File: config.mk
export PLATFORM = asap7
export DESIGN_NAME = video_timing_out
export DESIGN_NICKNAME = d
export VERILOG_FILES = /design/src/rtl/video_pkg.sv /design/src/rtl/video_axis_seq.sv /design/src/rtl/video_timing_out.sv
export SDC_FILE = /design/constraint.sdc
export NUM_CORES = 1
export LEC_CHECK = 0
export BUFFER_PORTS_ARGS = -buffer_cell BUFx3_ASAP7_75t_R
export CAP_MARGIN = 20
export CORE_MARGIN = 3
export CORE_UTILIZATION = 50
export CORNER = TC
export DETAILED_ROUTE_END_ITERATION = 16
export PLACE_DENSITY_LB_ADDON = 0.3
export SETUP_SLACK_MARGIN = 20.0
export SKIP_CTS_REPAIR_TIMING = 1
export SLEW_MARGIN = 20
export SYNTH_ARGS = -nofsm -noshare
export SYNTH_HDL_FRONTEND = slang
export SYNTH_SLANG_ARGS = --single-unit
File: constraint.sdc
# times in ps, capacitances in fF
create_clock -name Clock -period 410 [get_ports Clock]
set_clock_uncertainty 15 [all_clocks]
set_input_delay 61.5 -clock Clock [delete_from_list [all_inputs] [get_ports Clock]]
set_output_delay 61.5 -clock Clock [all_outputs]
set_load 0.5 [all_outputs]
File: src/rtl/video_pkg.sv
// Shared types and default SVGA 800x600@60 (40 MHz) timing for the video output path.
package video_pkg;

    typedef enum logic [1:0] {
        PhActive = 2'd0,
        PhFront  = 2'd1,
        PhSync   = 2'd2,
        PhBack   = 2'd3
    } phase_e;

    typedef logic [23:0] rgb_t;

    localparam rgb_t RGB_BLACK = 24'h000000;

    localparam int unsigned SVGA_H_ACTIVE = 800;
    localparam int unsigned SVGA_H_FP     = 40;
    localparam int unsigned SVGA_H_SYNC   = 128;
    localparam int unsigned SVGA_H_BP     = 88;
    localparam int unsigned SVGA_V_ACTIVE = 600;
    localparam int unsigned SVGA_V_FP     = 1;
    localparam int unsigned SVGA_V_SYNC   = 4;
    localparam int unsigned SVGA_V_BP     = 23;
    localparam bit          SVGA_HSYNC_POL = 1'b1;
    localparam bit          SVGA_VSYNC_POL = 1'b1;
    localparam int unsigned SVGA_CNT_W    = 11;

    function automatic phase_e phase_after(input phase_e p);
        unique case (p)
            PhActive: return PhFront;
            PhFront:  return PhSync;
            PhSync:   return PhBack;
            PhBack:   return PhActive;
        endcase
    endfunction

endpackage

File: src/rtl/video_axis_seq.sv
// One raster axis: ACTIVE -> FRONT -> SYNC -> BACK phase FSM with a down-counter
// reloaded to len-1 on entry to each phase; steps only when advance is high.
module video_axis_seq
    import video_pkg::*;
#(
    parameter int unsigned CNT_W = 11
) (
    input  logic           Clock,
    input  logic           Reset,
    input  logic           advance,
    input  logic [CNT_W:0] len_active,
    input  logic [CNT_W:0] len_front,
    input  logic [CNT_W:0] len_sync,
    input  logic [CNT_W:0] len_back,
    output phase_e         phase,
    output logic           first,
    output logic           last
);

    phase_e           phase_q, phase_d;
    logic [CNT_W-1:0] count_q, count_d;

    // Lengths may equal 2^CNT_W, so len-1 is formed at CNT_W+1 bits and then narrowed.
    function automatic logic [CNT_W-1:0] len_m1(input logic [CNT_W:0] len);
        return CNT_W'(len - (CNT_W + 1)'(1));
    endfunction

    function automatic logic [CNT_W:0] sel_len(input phase_e p,
                                               input logic [CNT_W:0] la,
                                               input logic [CNT_W:0] lf,
                                               input logic [CNT_W:0] ls,
                                               input logic [CNT_W:0] lb);
        unique case (p)
            PhActive: return la;
            PhFront:  return lf;
            PhSync:   return ls;
            PhBack:   return lb;
        endcase
    endfunction

    always_ff @(posedge Clock) begin
        if (Reset) begin
            phase_q <= PhActive;
            count_q <= len_m1(len_active);
        end else begin
            phase_q <= phase_d;
            count_q <= count_d;
        end
    end

    always_comb begin
        phase_d = phase_q;
        count_d = count_q;
        if (advance) begin
            if (count_q == '0) begin
                phase_d = phase_after(phase_q);
                count_d = len_m1(sel_len(phase_d, len_active, len_front, len_sync, len_back));
            end else begin
                count_d = count_q - CNT_W'(1);
            end
        end
    end

    always_comb begin
        phase = phase_q;
        last  = (count_q == '0);
        first = (count_q == len_m1(sel_len(phase_q, len_active, len_front, len_sync,
                                           len_back)));
    end

endmodule

File: src/rtl/video_timing_out.sv
// Raster timing generator and output register stage for the display encoder: requests one
// pixel per active cycle and registers pixel, sync, data-enable and frame-start together.
module video_timing_out
    import video_pkg::*;
#(
    parameter int unsigned H_ACTIVE  = SVGA_H_ACTIVE,
    parameter int unsigned H_FP      = SVGA_H_FP,
    parameter int unsigned H_SYNC    = SVGA_H_SYNC,
    parameter int unsigned H_BP      = SVGA_H_BP,
    parameter int unsigned V_ACTIVE  = SVGA_V_ACTIVE,
    parameter int unsigned V_FP      = SVGA_V_FP,
    parameter int unsigned V_SYNC    = SVGA_V_SYNC,
    parameter int unsigned V_BP      = SVGA_V_BP,
    parameter bit          HSYNC_POL = SVGA_HSYNC_POL,
    parameter bit          VSYNC_POL = SVGA_VSYNC_POL,
    parameter int unsigned CNT_W     = SVGA_CNT_W
) (
    input  logic        Clock,
    input  logic        Reset,
    input  logic [23:0] video,
    output logic        VideoReady,
    output logic [23:0] PixelOut,
    output logic        DataEnable,
    output logic        HSync,
    output logic        VSync,
    output logic        FrameStart
);

    localparam int unsigned LEN_W = CNT_W + 1;

    localparam logic [CNT_W:0] H_ACTIVE_LEN = LEN_W'(H_ACTIVE);
    localparam logic [CNT_W:0] H_FP_LEN     = LEN_W'(H_FP);
    localparam logic [CNT_W:0] H_SYNC_LEN   = LEN_W'(H_SYNC);
    localparam logic [CNT_W:0] H_BP_LEN     = LEN_W'(H_BP);
    localparam logic [CNT_W:0] V_ACTIVE_LEN = LEN_W'(V_ACTIVE);
    localparam logic [CNT_W:0] V_FP_LEN     = LEN_W'(V_FP);
    localparam logic [CNT_W:0] V_SYNC_LEN   = LEN_W'(V_SYNC);
    localparam logic [CNT_W:0] V_BP_LEN     = LEN_W'(V_BP);

    phase_e h_phase, v_phase;
    logic   h_first, h_last;
    logic   v_first, v_last_unused;
    logic   line_end;
    logic   video_ready;

    rgb_t   pixel_q, pixel_d;
    logic   de_q, de_d;
    logic   hsync_q, hsync_d;
    logic   vsync_q, vsync_d;
    logic   fs_q, fs_d;

    video_axis_seq #(
        .CNT_W (CNT_W)
    ) u_h_seq (
        .Clock      (Clock),
        .Reset      (Reset),
        .advance    (1'b1),
        .len_active (H_ACTIVE_LEN),
        .len_front  (H_FP_LEN),
        .len_sync   (H_SYNC_LEN),
        .len_back   (H_BP_LEN),
        .phase      (h_phase),
        .first      (h_first),
        .last       (h_last)
    );

    // The vertical axis counts lines, so it steps only on the final cycle of each line.
    assign line_end = (h_phase == PhBack) && h_last;

    video_axis_seq #(
        .CNT_W (CNT_W)
    ) u_v_seq (
        .Clock      (Clock),
        .Reset      (Reset),
        .advance    (line_end),
        .len_active (V_ACTIVE_LEN),
        .len_front  (V_FP_LEN),
        .len_sync   (V_SYNC_LEN),
        .len_back   (V_BP_LEN),
        .phase      (v_phase),
        .first      (v_first),
        .last       (v_last_unused)
    );

    // Decoded from sequencer state only, never from video, so the source sees no loop.
    assign video_ready = (h_phase == PhActive) && (v_phase == PhActive) && !Reset;

    always_comb begin
        de_d    = video_ready;
        pixel_d = video_ready ? video : RGB_BLACK;
        hsync_d = (h_phase == PhSync) ? HSYNC_POL : ~HSYNC_POL;
        vsync_d = (v_phase == PhSync) ? VSYNC_POL : ~VSYNC_POL;
        fs_d    = video_ready && h_first && v_first;
    end

    always_ff @(posedge Clock) begin
        if (Reset) begin
            pixel_q <= RGB_BLACK;
            de_q    <= 1'b0;
            hsync_q <= ~HSYNC_POL;
            vsync_q <= ~VSYNC_POL;
            fs_q    <= 1'b0;
        end else begin
            pixel_q <= pixel_d;
            de_q    <= de_d;
            hsync_q <= hsync_d;
            vsync_q <= vsync_d;
            fs_q    <= fs_d;
        end
    end

    assign VideoReady = video_ready;
    assign PixelOut   = pixel_q;
    assign DataEnable = de_q;
    assign HSync      = hsync_q;
    assign VSync      = vsync_q;
    assign FrameStart = fs_q;

endmodule

==> results of run 1 <==
flip-flops by register name, indices dropped and copies added (netlist names):
register and cells:
DataEnable 1, FrameStart 1, HSync 1, PixelOut 24, VSync 1, u_h_seq.count_q 11
u_h_seq.phase 2, u_v_seq.count_q 11, u_v_seq.phase 2
stage by stage:
step	util	instance area, µm²
final	0.6578	45.46
after global routing	0.6578	45.46
after CTS	0.6325	43.71
after detailed placement	0.6146	42.47
after global placement	0.6146	42.47
after floorplan	-	36.95
layout make-up:
type | instances | share of cell area
clock buffer | 7 | 0.02726
inverter | 49 | 0.04715
multi-input combinational | 161 | 0.3906
sequential | 54 | 0.3464
tap | 60 | 0.03849
timing repair buffer | 82 | 0.1501
power by group:
part | leakage, nW | switching, mW | internal, mW
clock network | 1.77 | 0.0493 | 0.0608
registers | 12.0 | 0.00353 | 0.159
logic | 29.0 | 0.0127 | 0.0223
layer usage:
layer	wire, µm	vias up	global-route usage	share of wire
M1	-	1073	-	-
M4	83	18	0.01926	0.10
M2	352	1341	0.1063	0.44
M7	0	-	0	0
M3	340	147	0.07251	0.42
M6	0	0	0	0
M5	27	0	0.01298	0.034
final timing paths:
path / from / end
worst max-delay path: u_h_seq.count_q[0] / u_h_seq.count_q[8]
worst min-delay path: Reset / u_h_seq.count_q[5]
worst max register to register: u_h_seq.count_q[0] / u_h_seq.count_q[8]
worst min register to register: u_h_seq.count_q[10] / u_h_seq.count_q[10]
cell families (layout without fill, tap and decap cells):
| kind of cell | count (synthesis) | count (layout) | share of synthesized area |
|---|---|---|---|
| xor gates and xnor gates | 8 | 8 | 0.03512 |
| buffers and inverters | 63 | 138 | 0.09313 |
| DFF | 54 | 54 | 0.4262 |
| and+or+nand+nor | 114 | 114 | 0.3129 |
| adders and majority gates | 1 | 1 | 0.003552 |
| AOI/OAI and AO/OA | 38 | 38 | 0.1290 |
cells in the final DEF (no fill, tap or decap), types with 5 or more instances in the layout:
cell type,instances
OA21x2,12
NAND2x1,8
DFFHQNx1,54
INVx1,49
XNOR2x2,6
BUFx2,29
AND4x1,8
NOR2x1,11
BUFx3,58
AND3x1,9
AO21x1,5
OA211x2,7
OR3x1,14
AND2x2,28
AND5x1,7
cells in the mapped netlist (all sizes together):
cell type   n
NAND2       9
XNOR2       7
NAND3       4
OA211       7
NOR2       11
AND3       10
AOI22       2
AOI211      2
NOR3        4
OR5         5
AO21        5
XOR2        1
OR3        14
AND2       29
OR4         3
AND4       12
AO31        2
MAJ         1
AOI21       2
OAI21       3
AO211       1
OR2         5
OA21       12
DFFHQN     54
BUF        14
OA31        1
INV        49
AND5        8
OAI22       1
==> flow_summary.json, run 1 <==
{
  "rrSetupSlack_ps": 71,
  "place_ws_ps": 73.71,
  "synthTopCellsByArea": "DFFHQNx1, AND2x2, INVx1, OA21x2, OR3x1",
  "clock.fmax_mhz": 2949,
  "p_leak_nw": 42.77,
  "reg2reg_depth": 6,
  "finalMaxSlewViolations": 0,
  "clkTransAtPathRegs_ps": 47,
  "ir_worst_vdd_mv": 2.696,
  "postSynthCellCount": 278,
  "ant_nets": 0,
  "clock_sinks": 54,
  "whs_ps": 6.535,
  "num_io_pins": 55,
  "avgSynthCellArea_um2": 0.1329,
  "cpLargestDelayFamily": "simple AND/OR/NAND/NOR gates",
  "multiInputGateArea_um2": 17.76,
  "worst_pin_slew_ps": 98.33,
  "syn-num-nets": 304,
  "path_buf_inv": 1,
  "finalPower_mw": 0.3079,
  "dp_hpwl_um": 601.7,
  "required_ps": 447,
  "finalWorstSetupSlack_ps": 70.89,
  "fillers": 345,
  "critical_path.max_stage_delay_ps": 78,
  "rows": 30,
  "die_h_um": 14.60,
  "routed_wl_um": 804,
  "finalSetupViolations": 0,
  "core_um2": 69.11,
  "end_kind": "register",
  "period_minus_slack_ps": 339.1,
  "final-seq-area_um2": 15.75,
  "hold_viol_final": 0,
  "whs_path_depth": 2,
  "numCtsBuffers": 5,
  "synth_area_leader_cell": "DFFHQNx1",
  "initial_utilization": 0.5346,
  "die_area_um2": 213.0,
  "hold_path.class": "input port to register",
  "placedCellCount": 382,
  "p_per_area_nw_per_um2": 6773,
  "drv_cap": 0,
  "cp-start-kind": "register",
  "drtIter0Drc": 55,
  "ys_seq_area_frac": 0.4262,
  "via_per_inst": 6.245,
  "layout-drive-gt1-share": 0.4589,
  "cts-htree-levels": 2,
  "root_buffer": "BUFx2",
  "cp_max_fo": 7,
  "synth_cell_types": 40,
  "slowest_stage": "DFFHQNx1",
  "ys_seq_elements": 54,
  "cts_tree": "built",
  "dr.pass1.iters": 2,
  "slew_headroom": 0.6927,
  "tns_ps": 0,
  "cp.depth": 6,
  "drc": 0,
  "path_class": "register to register",
  "gr-total-overflow": 0,
  "grt_pass1_vias": 2324,
  "grt_max_degree": 25,
  "arrival_ps": 376,
  "n_antenna_cell": 0,
  "yosys.area.top_type_share": 0.4262,
  "rsz0062_at_grt": "false",
  "insertion_delay_ps": 59,
  "crit_chain": "AND4x1 -> BUFx3 -> AND4x2 -> OR4x1 -> OR5x1 -> OA21x2",
  "post_drt_wl_per_cell_um": 1.947,
  "cts.path.max_buffers": 2,
  "area_delta_synth_final_pct": 23.05,
  "post-route-period-util": 0.8271,
  "numPortBuffers": 54,
  "netlist_area_um2": 36.95,
  "final_cell_count_no_fill": 413,
  "yosysWarningCount": 1,
  "grt_pass1_wl_um": 1183,
  "status": "finished, final reports clean",
  "gp_congestion": 0.5002,
  "die_w_um": 14.60,
  "vias": 2579,
  "grt_use_total": 0.04317,
  "fin_nets": 379
}
(Power assumes the default switching activity.)
==> run 2, diff against run 1 <==
- clock period: 410 -> 349 ps (I/O delays scaled with it)
==> run 2 against run 1 <==
  * Setup slack worse by 40 ps
  * Largest power group unchanged
  * Count of clock-buffer cells in the layout unchanged
  * Register-to-register slack worse by 40 ps
  * Clock power down 4%
  * Die area unchanged
  * Final area up 2.2%
  * Sequential share of layout area down 0.76 points
  * Critical path depth down 1
==> flow_summary.json, run 2 (synthesized netlist as in run 1, its figures left out) <==
{
  "status": "finished, final reports clean",
  "clock.fmax_mhz": 3141,
  "numPortBuffers": 54,
  "finalWorstSetupSlack_ps": 30.65,
  "grt_pass1_vias": 2204,
  "insertion_delay_ps": 60,
  "m3WireLength_um": 350,
  "gp_congestion": 0.5000,
  "cp-start-kind": "register",
  "arrival_ps": 346,
  "drtIter0Drc": 48,
  "post-route-period-util": 0.9122,
  "clock_sinks": 54,
  "die_area_um2": 213.0,
  "numCtsBuffers": 5,
  "cts-htree-levels": 2,
  "die_h_um": 14.60,
  "slowest_stage": "DFFHQNx1",
  "dr.pass1.iters": 2,
  "m4_length_um": 85,
  "dpl_cell_area_um2": 43.08,
  "dp_hpwl_um": 598.4,
  "period_minus_slack_ps": 318.3,
  "slew_headroom": 0.7489,
  "fin_nets": 393,
  "required_ps": 377,
  "p_leak_nw": 43.99,
  "largest_reg_flops": 24,
  "routed_wl_um": 824,
  "p_int_mw": 0.2626,
  "grt_pass1_wl_um": 1151,
  "design_area_um2": 46.48,
  "clkPwrFrac": 0.310,
  "die_w_um": 14.60,
  "seqPwrFrac": 0.558,
  "ant_nets": 0,
  "hold_path.class": "input port to register",
  "finalMaxSlewViolations": 0,
  "final_cell_mix": "BUFx3, DFFHQNx1, INVx1",
  "gr-total-overflow": 0,
  "drc": 0,
  "placedCellCount": 389,
  "crit_top_cell": "AND4x2",
  "cp_max_fo": 8,
  "worst_pin_slew_ps": 80.35,
  "tns_ps": 0,
  "vias": 2654,
  "pwr-share-comb": 0.132,
  "grt_max_degree": 18,
  "final_cell_count_no_fill": 428,
  "crit_chain": "AND4x2 -> AND4x2 -> OR4x1 -> NOR3x1 -> AOI211x1",
  "root_buffer": "BUFx2",
  "post_drt_wl_per_cell_um": 1.925,
  "end_kind": "register",
  "clkTransAtPathRegs_ps": 48,
  "m2_length_um": 357,
  "ir_worst_vdd_mv": 2.407,
  "hold_viol_final": 0,
  "cts.path.max_buffers": 2,
  "fillers": 331,
  "critical_path.max_stage_delay_ps": 79,
  "via_per_inst": 6.201,
  "n_antenna_cell": 0,
  "switching_power_mw": 0.07839,
  "layout-drive-gt1-share": 0.4864,
  "final_common_cell": "BUFx3",
  "core_um2": 69.11,
  "place_ws_ps": 18.23,
  "cts_tree": "built",
  "drv_cap": 0,
  "p_per_area_nw_per_um2": 7337,
  "path_class": "register to register",
  "area_delta_synth_final_pct": 25.81,
  "whs_ps": 4.779,
  "switching_share": 0.2299,
  "initial_utilization": 0.5346,
  "num_io_pins": 55,
  "finalSetupViolations": 0,
  "rsz0062_at_grt": "false",
  "grt_use_total": 0.04214,
  "rows": 30
}
run 2: critical path: cells and delay by family (launching register included):
| kind | cells | cell delay [ps] |
|---|---|---|
| flops | 1 | 79 |
| simple gates | 4 | 189 |
| compound gates | 1 | 17 |
run 2: per-stage QoR:
| step | total power, mW | utilization |
|---|---|---|
| 2_1_floorplan | 0.2187 | - |
| 3_3_place_gp | 0.2367 | 0.6234 |
| 3_5_place_dp | 0.2372 | 0.6234 |
| 4_1_cts | 0.3359 | 0.6371 |
| 5_1_grt | 0.3508 | 0.6726 |
| 6_report | 0.3410 | 0.6726 |
run 2: worst paths after layout:
path / start / to / slack (ps) / cells past startpoint
worst max-delay path: u_h_seq.count_q[0] / u_h_seq.count_q[10] / 31 / 5
worst min register to register: u_h_seq.count_q[10] / u_h_seq.count_q[10] / 45 / 1
worst max register to register: u_h_seq.count_q[0] / u_h_seq.count_q[10] / 31 / 5
worst min-delay path: video[18] / PixelOut[18] / 5 / 3
run 2: area by class of cell:
cell class,instances,area (µm²),share of cell area
Clock buffer,7,0.8748,0.01882
Sequential cell,54,15.75,0.3388
Clock inverter,1,0.07290,0.001568
Timing Repair Buffer,96,7.946,0.1710
Inverter,49,2.143,0.04611
Multi-Input combinational cell,161,17.95,0.3861
Tap cell,60,1.750,0.03764
run 2: power by group through the flow:
stage                     registers (mW)  logic (mW)  clock network, mW
after floorplan                    0.199      0.0199                  0
final                              0.190      0.0449              0.106
after CTS                          0.190      0.0388              0.107
after detailed placement           0.198      0.0387                  0
after global routing               0.191      0.0477              0.112
after global placement             0.198      0.0383                  0
run 2: routing by layer:
metal | global-route usage | vias up | share of wire
M4 | 0.02019 | 20 | 0.10
M1 | - | 1103 | -
M2 | 0.1030 | 1374 | 0.43
M7 | 0 | - | 0
M6 | 0 | 0 | 0
M3 | 0.06829 | 157 | 0.42
M5 | 0.01542 | 0 | 0.038
==> run 3, diff against run 2 <==
- RECOVER_POWER: not set -> 50
- SYNTH_HIERARCHICAL: not set -> 1
- SYNTH_MINIMUM_KEEP_SIZE: not set -> 0
==> run 3 against run 2 <==
  * Critical endpoint is now u_v_seq/count_q[10]
  * Core utilization down 1.2 points
  * Flip-flop and latch count unchanged
  * Final area up 130%
  * Die area up 69%
  * Clock power down 6%
  * Fmax down 12%
  * Register-to-register slack worse by 42 ps
  * First-iteration DRC count up 98%
  * Largest cell class unchanged
  * Count of clock-buffer cells in the layout down 2
  * The run now ends with negative setup slack unresolved
  * Combinational power rose to 6.7 times the previous value
  * Setup slack worse by 42 ps
==> flow_summary.json, run 3 <==
{
  "ir_worst_vdd_mv": 2.647,
  "finalWorstSetupSlack_ps": -11.67,
  "r2r-start": "u_v_seq/phase[1]",
  "violations": "negative setup slack",
  "gr-total-overflow": 0,
  "rsz0062_at_grt": "true",
  "netlist_area_um2": 84.03,
  "clkTransAtPathRegs_ps": 34,
  "synthTopCellsByArea": "DFFHQNx1, INVx1, NAND2x1, AND2x2, OA211x2",
  "avgSynthCellArea_um2": 0.1183,
  "finalMaxSlewViolations": 0,
  "clkPwrFrac": 0.162,
  "rows": 47,
  "end_kind": "register",
  "ys_seq_area_frac": 0.1874,
  "cts.path.max_buffers": 2,
  "die_h_um": 18.96,
  "die_area_um2": 359.6,
  "async_flop_share": 0,
  "ant_nets": 0,
  "p_leak_nw": 90.28,
  "synthFlopType": "DFFHQNx1",
  "drc": 0,
  "root_buffer": "BUFx4",
  "fin_nets": 1055,
  "place_ws_ps": -16.02,
  "post_drt_wl_per_cell_um": 1.596,
  "pwr-share-comb": 0.490,
  "reg2reg_depth": 9,
  "yosys.area.top_type_share": 0.1874,
  "cp-start-kind": "register",
  "grt_max_degree": 27,
  "p_int_mw": 0.3921,
  "whs_path_depth": 4,
  "yosysWarningCount": 34,
  "required_ps": 389,
  "post-route-util": 0.6608,
  "path_class": "register to register",
  "postSynthCellCount": 710,
  "layout-drive-gt1-share": 0.4068,
  "arrival_ps": 400,
  "dp_hpwl_um": 1481,
  "gp_congestion": 0.5622,
  "worst_pin_slew_ps": 93.07,
  "hold-path-endpoint": "PixelOut[13]",
  "synth_cell_types": 49,
  "via_per_inst": 6.104,
  "final_common_cell": "BUFx3",
  "rr_endpoint": "u_v_seq/count_q[10]",
  "n_antenna_cell": 0,
  "area_delta_synth_final_pct": 28.80,
  "ys_seq_elements": 54,
  "switching_power_mw": 0.2221,
  "insertion_delay_ps": 62,
  "top_usage_layer": "M2",
  "drv_cap": 0,
  "numPortBuffers": 54,
  "initial_utilization": 0.5130,
  "p_per_area_nw_per_um2": 5676,
  "hold_start": "video[13]",
  "clock_sinks": 54,
  "cts_tree": "built",
  "clock.fmax_mhz": 2773,
  "core_um2": 163.8,
  "die_w_um": 18.96,
  "grtUsagem3": 0.1040,
  "synth_most_common_cell": "INVx1",
  "drtIter0Drc": 95,
  "grt_pass1_wl_um": 2762,
  "seqPwrFrac": 0.348,
  "numCtsBuffers": 5,
  "vias": 6861,
  "final_cell_mix": "BUFx3, TIELOx1, INVx1",
  "grt_use_m2": 0.1507,
  "grt_pass1_vias": 5773,
  "post-route-period-util": 1.033,
  "grt_util_m4": 0.008905,
  "dr.pass1.iters": 4,
  "synth_area_leader_cell": "DFFHQNx1",
  "period_minus_slack_ps": 360.7,
  "hold_viol_final": 0,
  "routed_wl_um": 1794,
  "finalSetupViolations": 10,
  "finalPower_mw": 0.6143,
  "grt_use_total": 0.05697,
  "slew_headroom": 0.7092,
  "cp_max_fo": 7,
  "cts-htree-levels": 2,
  "rrSetupSlack_ps": -12,
  "whs_ps": 6.726,
  "synthTopCellsByCount": "INVx1, DFFHQNx1, NAND2x1",
  "hold_path.class": "input port to register",
  "switching_share": 0.3616,
  "largest_reg_flops": 24,
  "status": "complete, but fails checks",
  "num_io_pins": 55
}
[run 3: cell types whose count changed after synthesis, moves of 12 or more]
| cell | previous run | this run |
|---|---|---|
| AOI211x1 | 2 | 14 |
| XNOR2x2 | 6 | 18 |
| NOR2x2 | 0 | 18 |
| NOR2x1 | 11 | 37 |
| INVx1 | 49 | 111 |
| AO21x1 | 5 | 42 |
| AND2x2 | 28 | 48 |
| NAND2x1 | 8 | 51 |
| AO221x1 | 0 | 20 |
| BUFx3 | 1 | 16 |
| OA211x2 | 7 | 32 |
| AOI21x1 | 2 | 22 |
[run 3: layer usage]
layer  vias up  wire (µm)
M4          32        135
M2        3544        819
M3         326        802
M1        2959          -
M5           0         36
M6           0          0
M7           -          0
[run 3: final cells by class]
class	instances	area (µm²)
Sequential cell	54	15.78
Timing Repair Buffer	209	18.76
Tap cell	94	2.741
Tie cell	152	6.648
Clock buffer	5	0.5103
Inverter	115	5.132
Fill cell	913	55.55
Clock inverter	3	0.4957
Multi-Input combinational cell	492	58.16
[run 3: power groups by stage]
stage                     Combinational [mW]  Sequential [mW]  Clock [mW]
after floorplan                        0.218            0.231           0
after global placement                 0.292            0.222           0
after detailed placement               0.293            0.222           0
after CTS                              0.293            0.214       0.100
after global routing                   0.315            0.215       0.105
final                                  0.301            0.214      0.0995
[run 3: worst max-delay path by stage]
stage	from	to	slack, ps	cells after the start
6_report	u_v_seq/phase[1]	u_v_seq/count_q[10]	-12	9
5_1_grt	u_v_seq/phase[1]	FrameStart	-22	10
4_1_cts	u_v_seq/phase[1]	VideoReady	-20	6
3_5_place_dp	u_v_seq/phase[1]	FrameStart	-16	11
3_3_place_gp	u_v_seq/phase[1]	FrameStart	-13	11
2_1_floorplan	u_v_seq/phase[1]	FrameStart	-20	11
[run 3: critical path, cell delays in order (launching register included)]
cell	delay, ps
DFFHQNx2	70
BUFx2	34
NOR2x1	20
AND4x2	25
OR2x2	28
BUFx3	24
AOI22x1	17
AND4x1	46
AND5x1	45
OA31x2	27
[run 3: cell families after synthesis]
group | count (synthesis) | share of synthesized area
flops | 54 | 0.1874
buf+inv | 162 | 0.1234
other cells | 2 | 0.001041
simple gates | 268 | 0.3241
xor+xnor | 20 | 0.03817
compound gates | 204 | 0.3259
[run 3: stage by stage]
stage | setup TNS [ps] | cell area [µm²] | instances
2_1_floorplan | -36.21 | 91.10 | 860
3_3_place_gp | -45.51 | 104.5 | 1082
3_5_place_dp | -57.90 | 104.5 | 1082
4_1_cts | -92.38 | 105.5 | 1090
5_1_grt | -168.9 | 108.2 | 1124
6_report | -84.69 | 108.2 | 1124
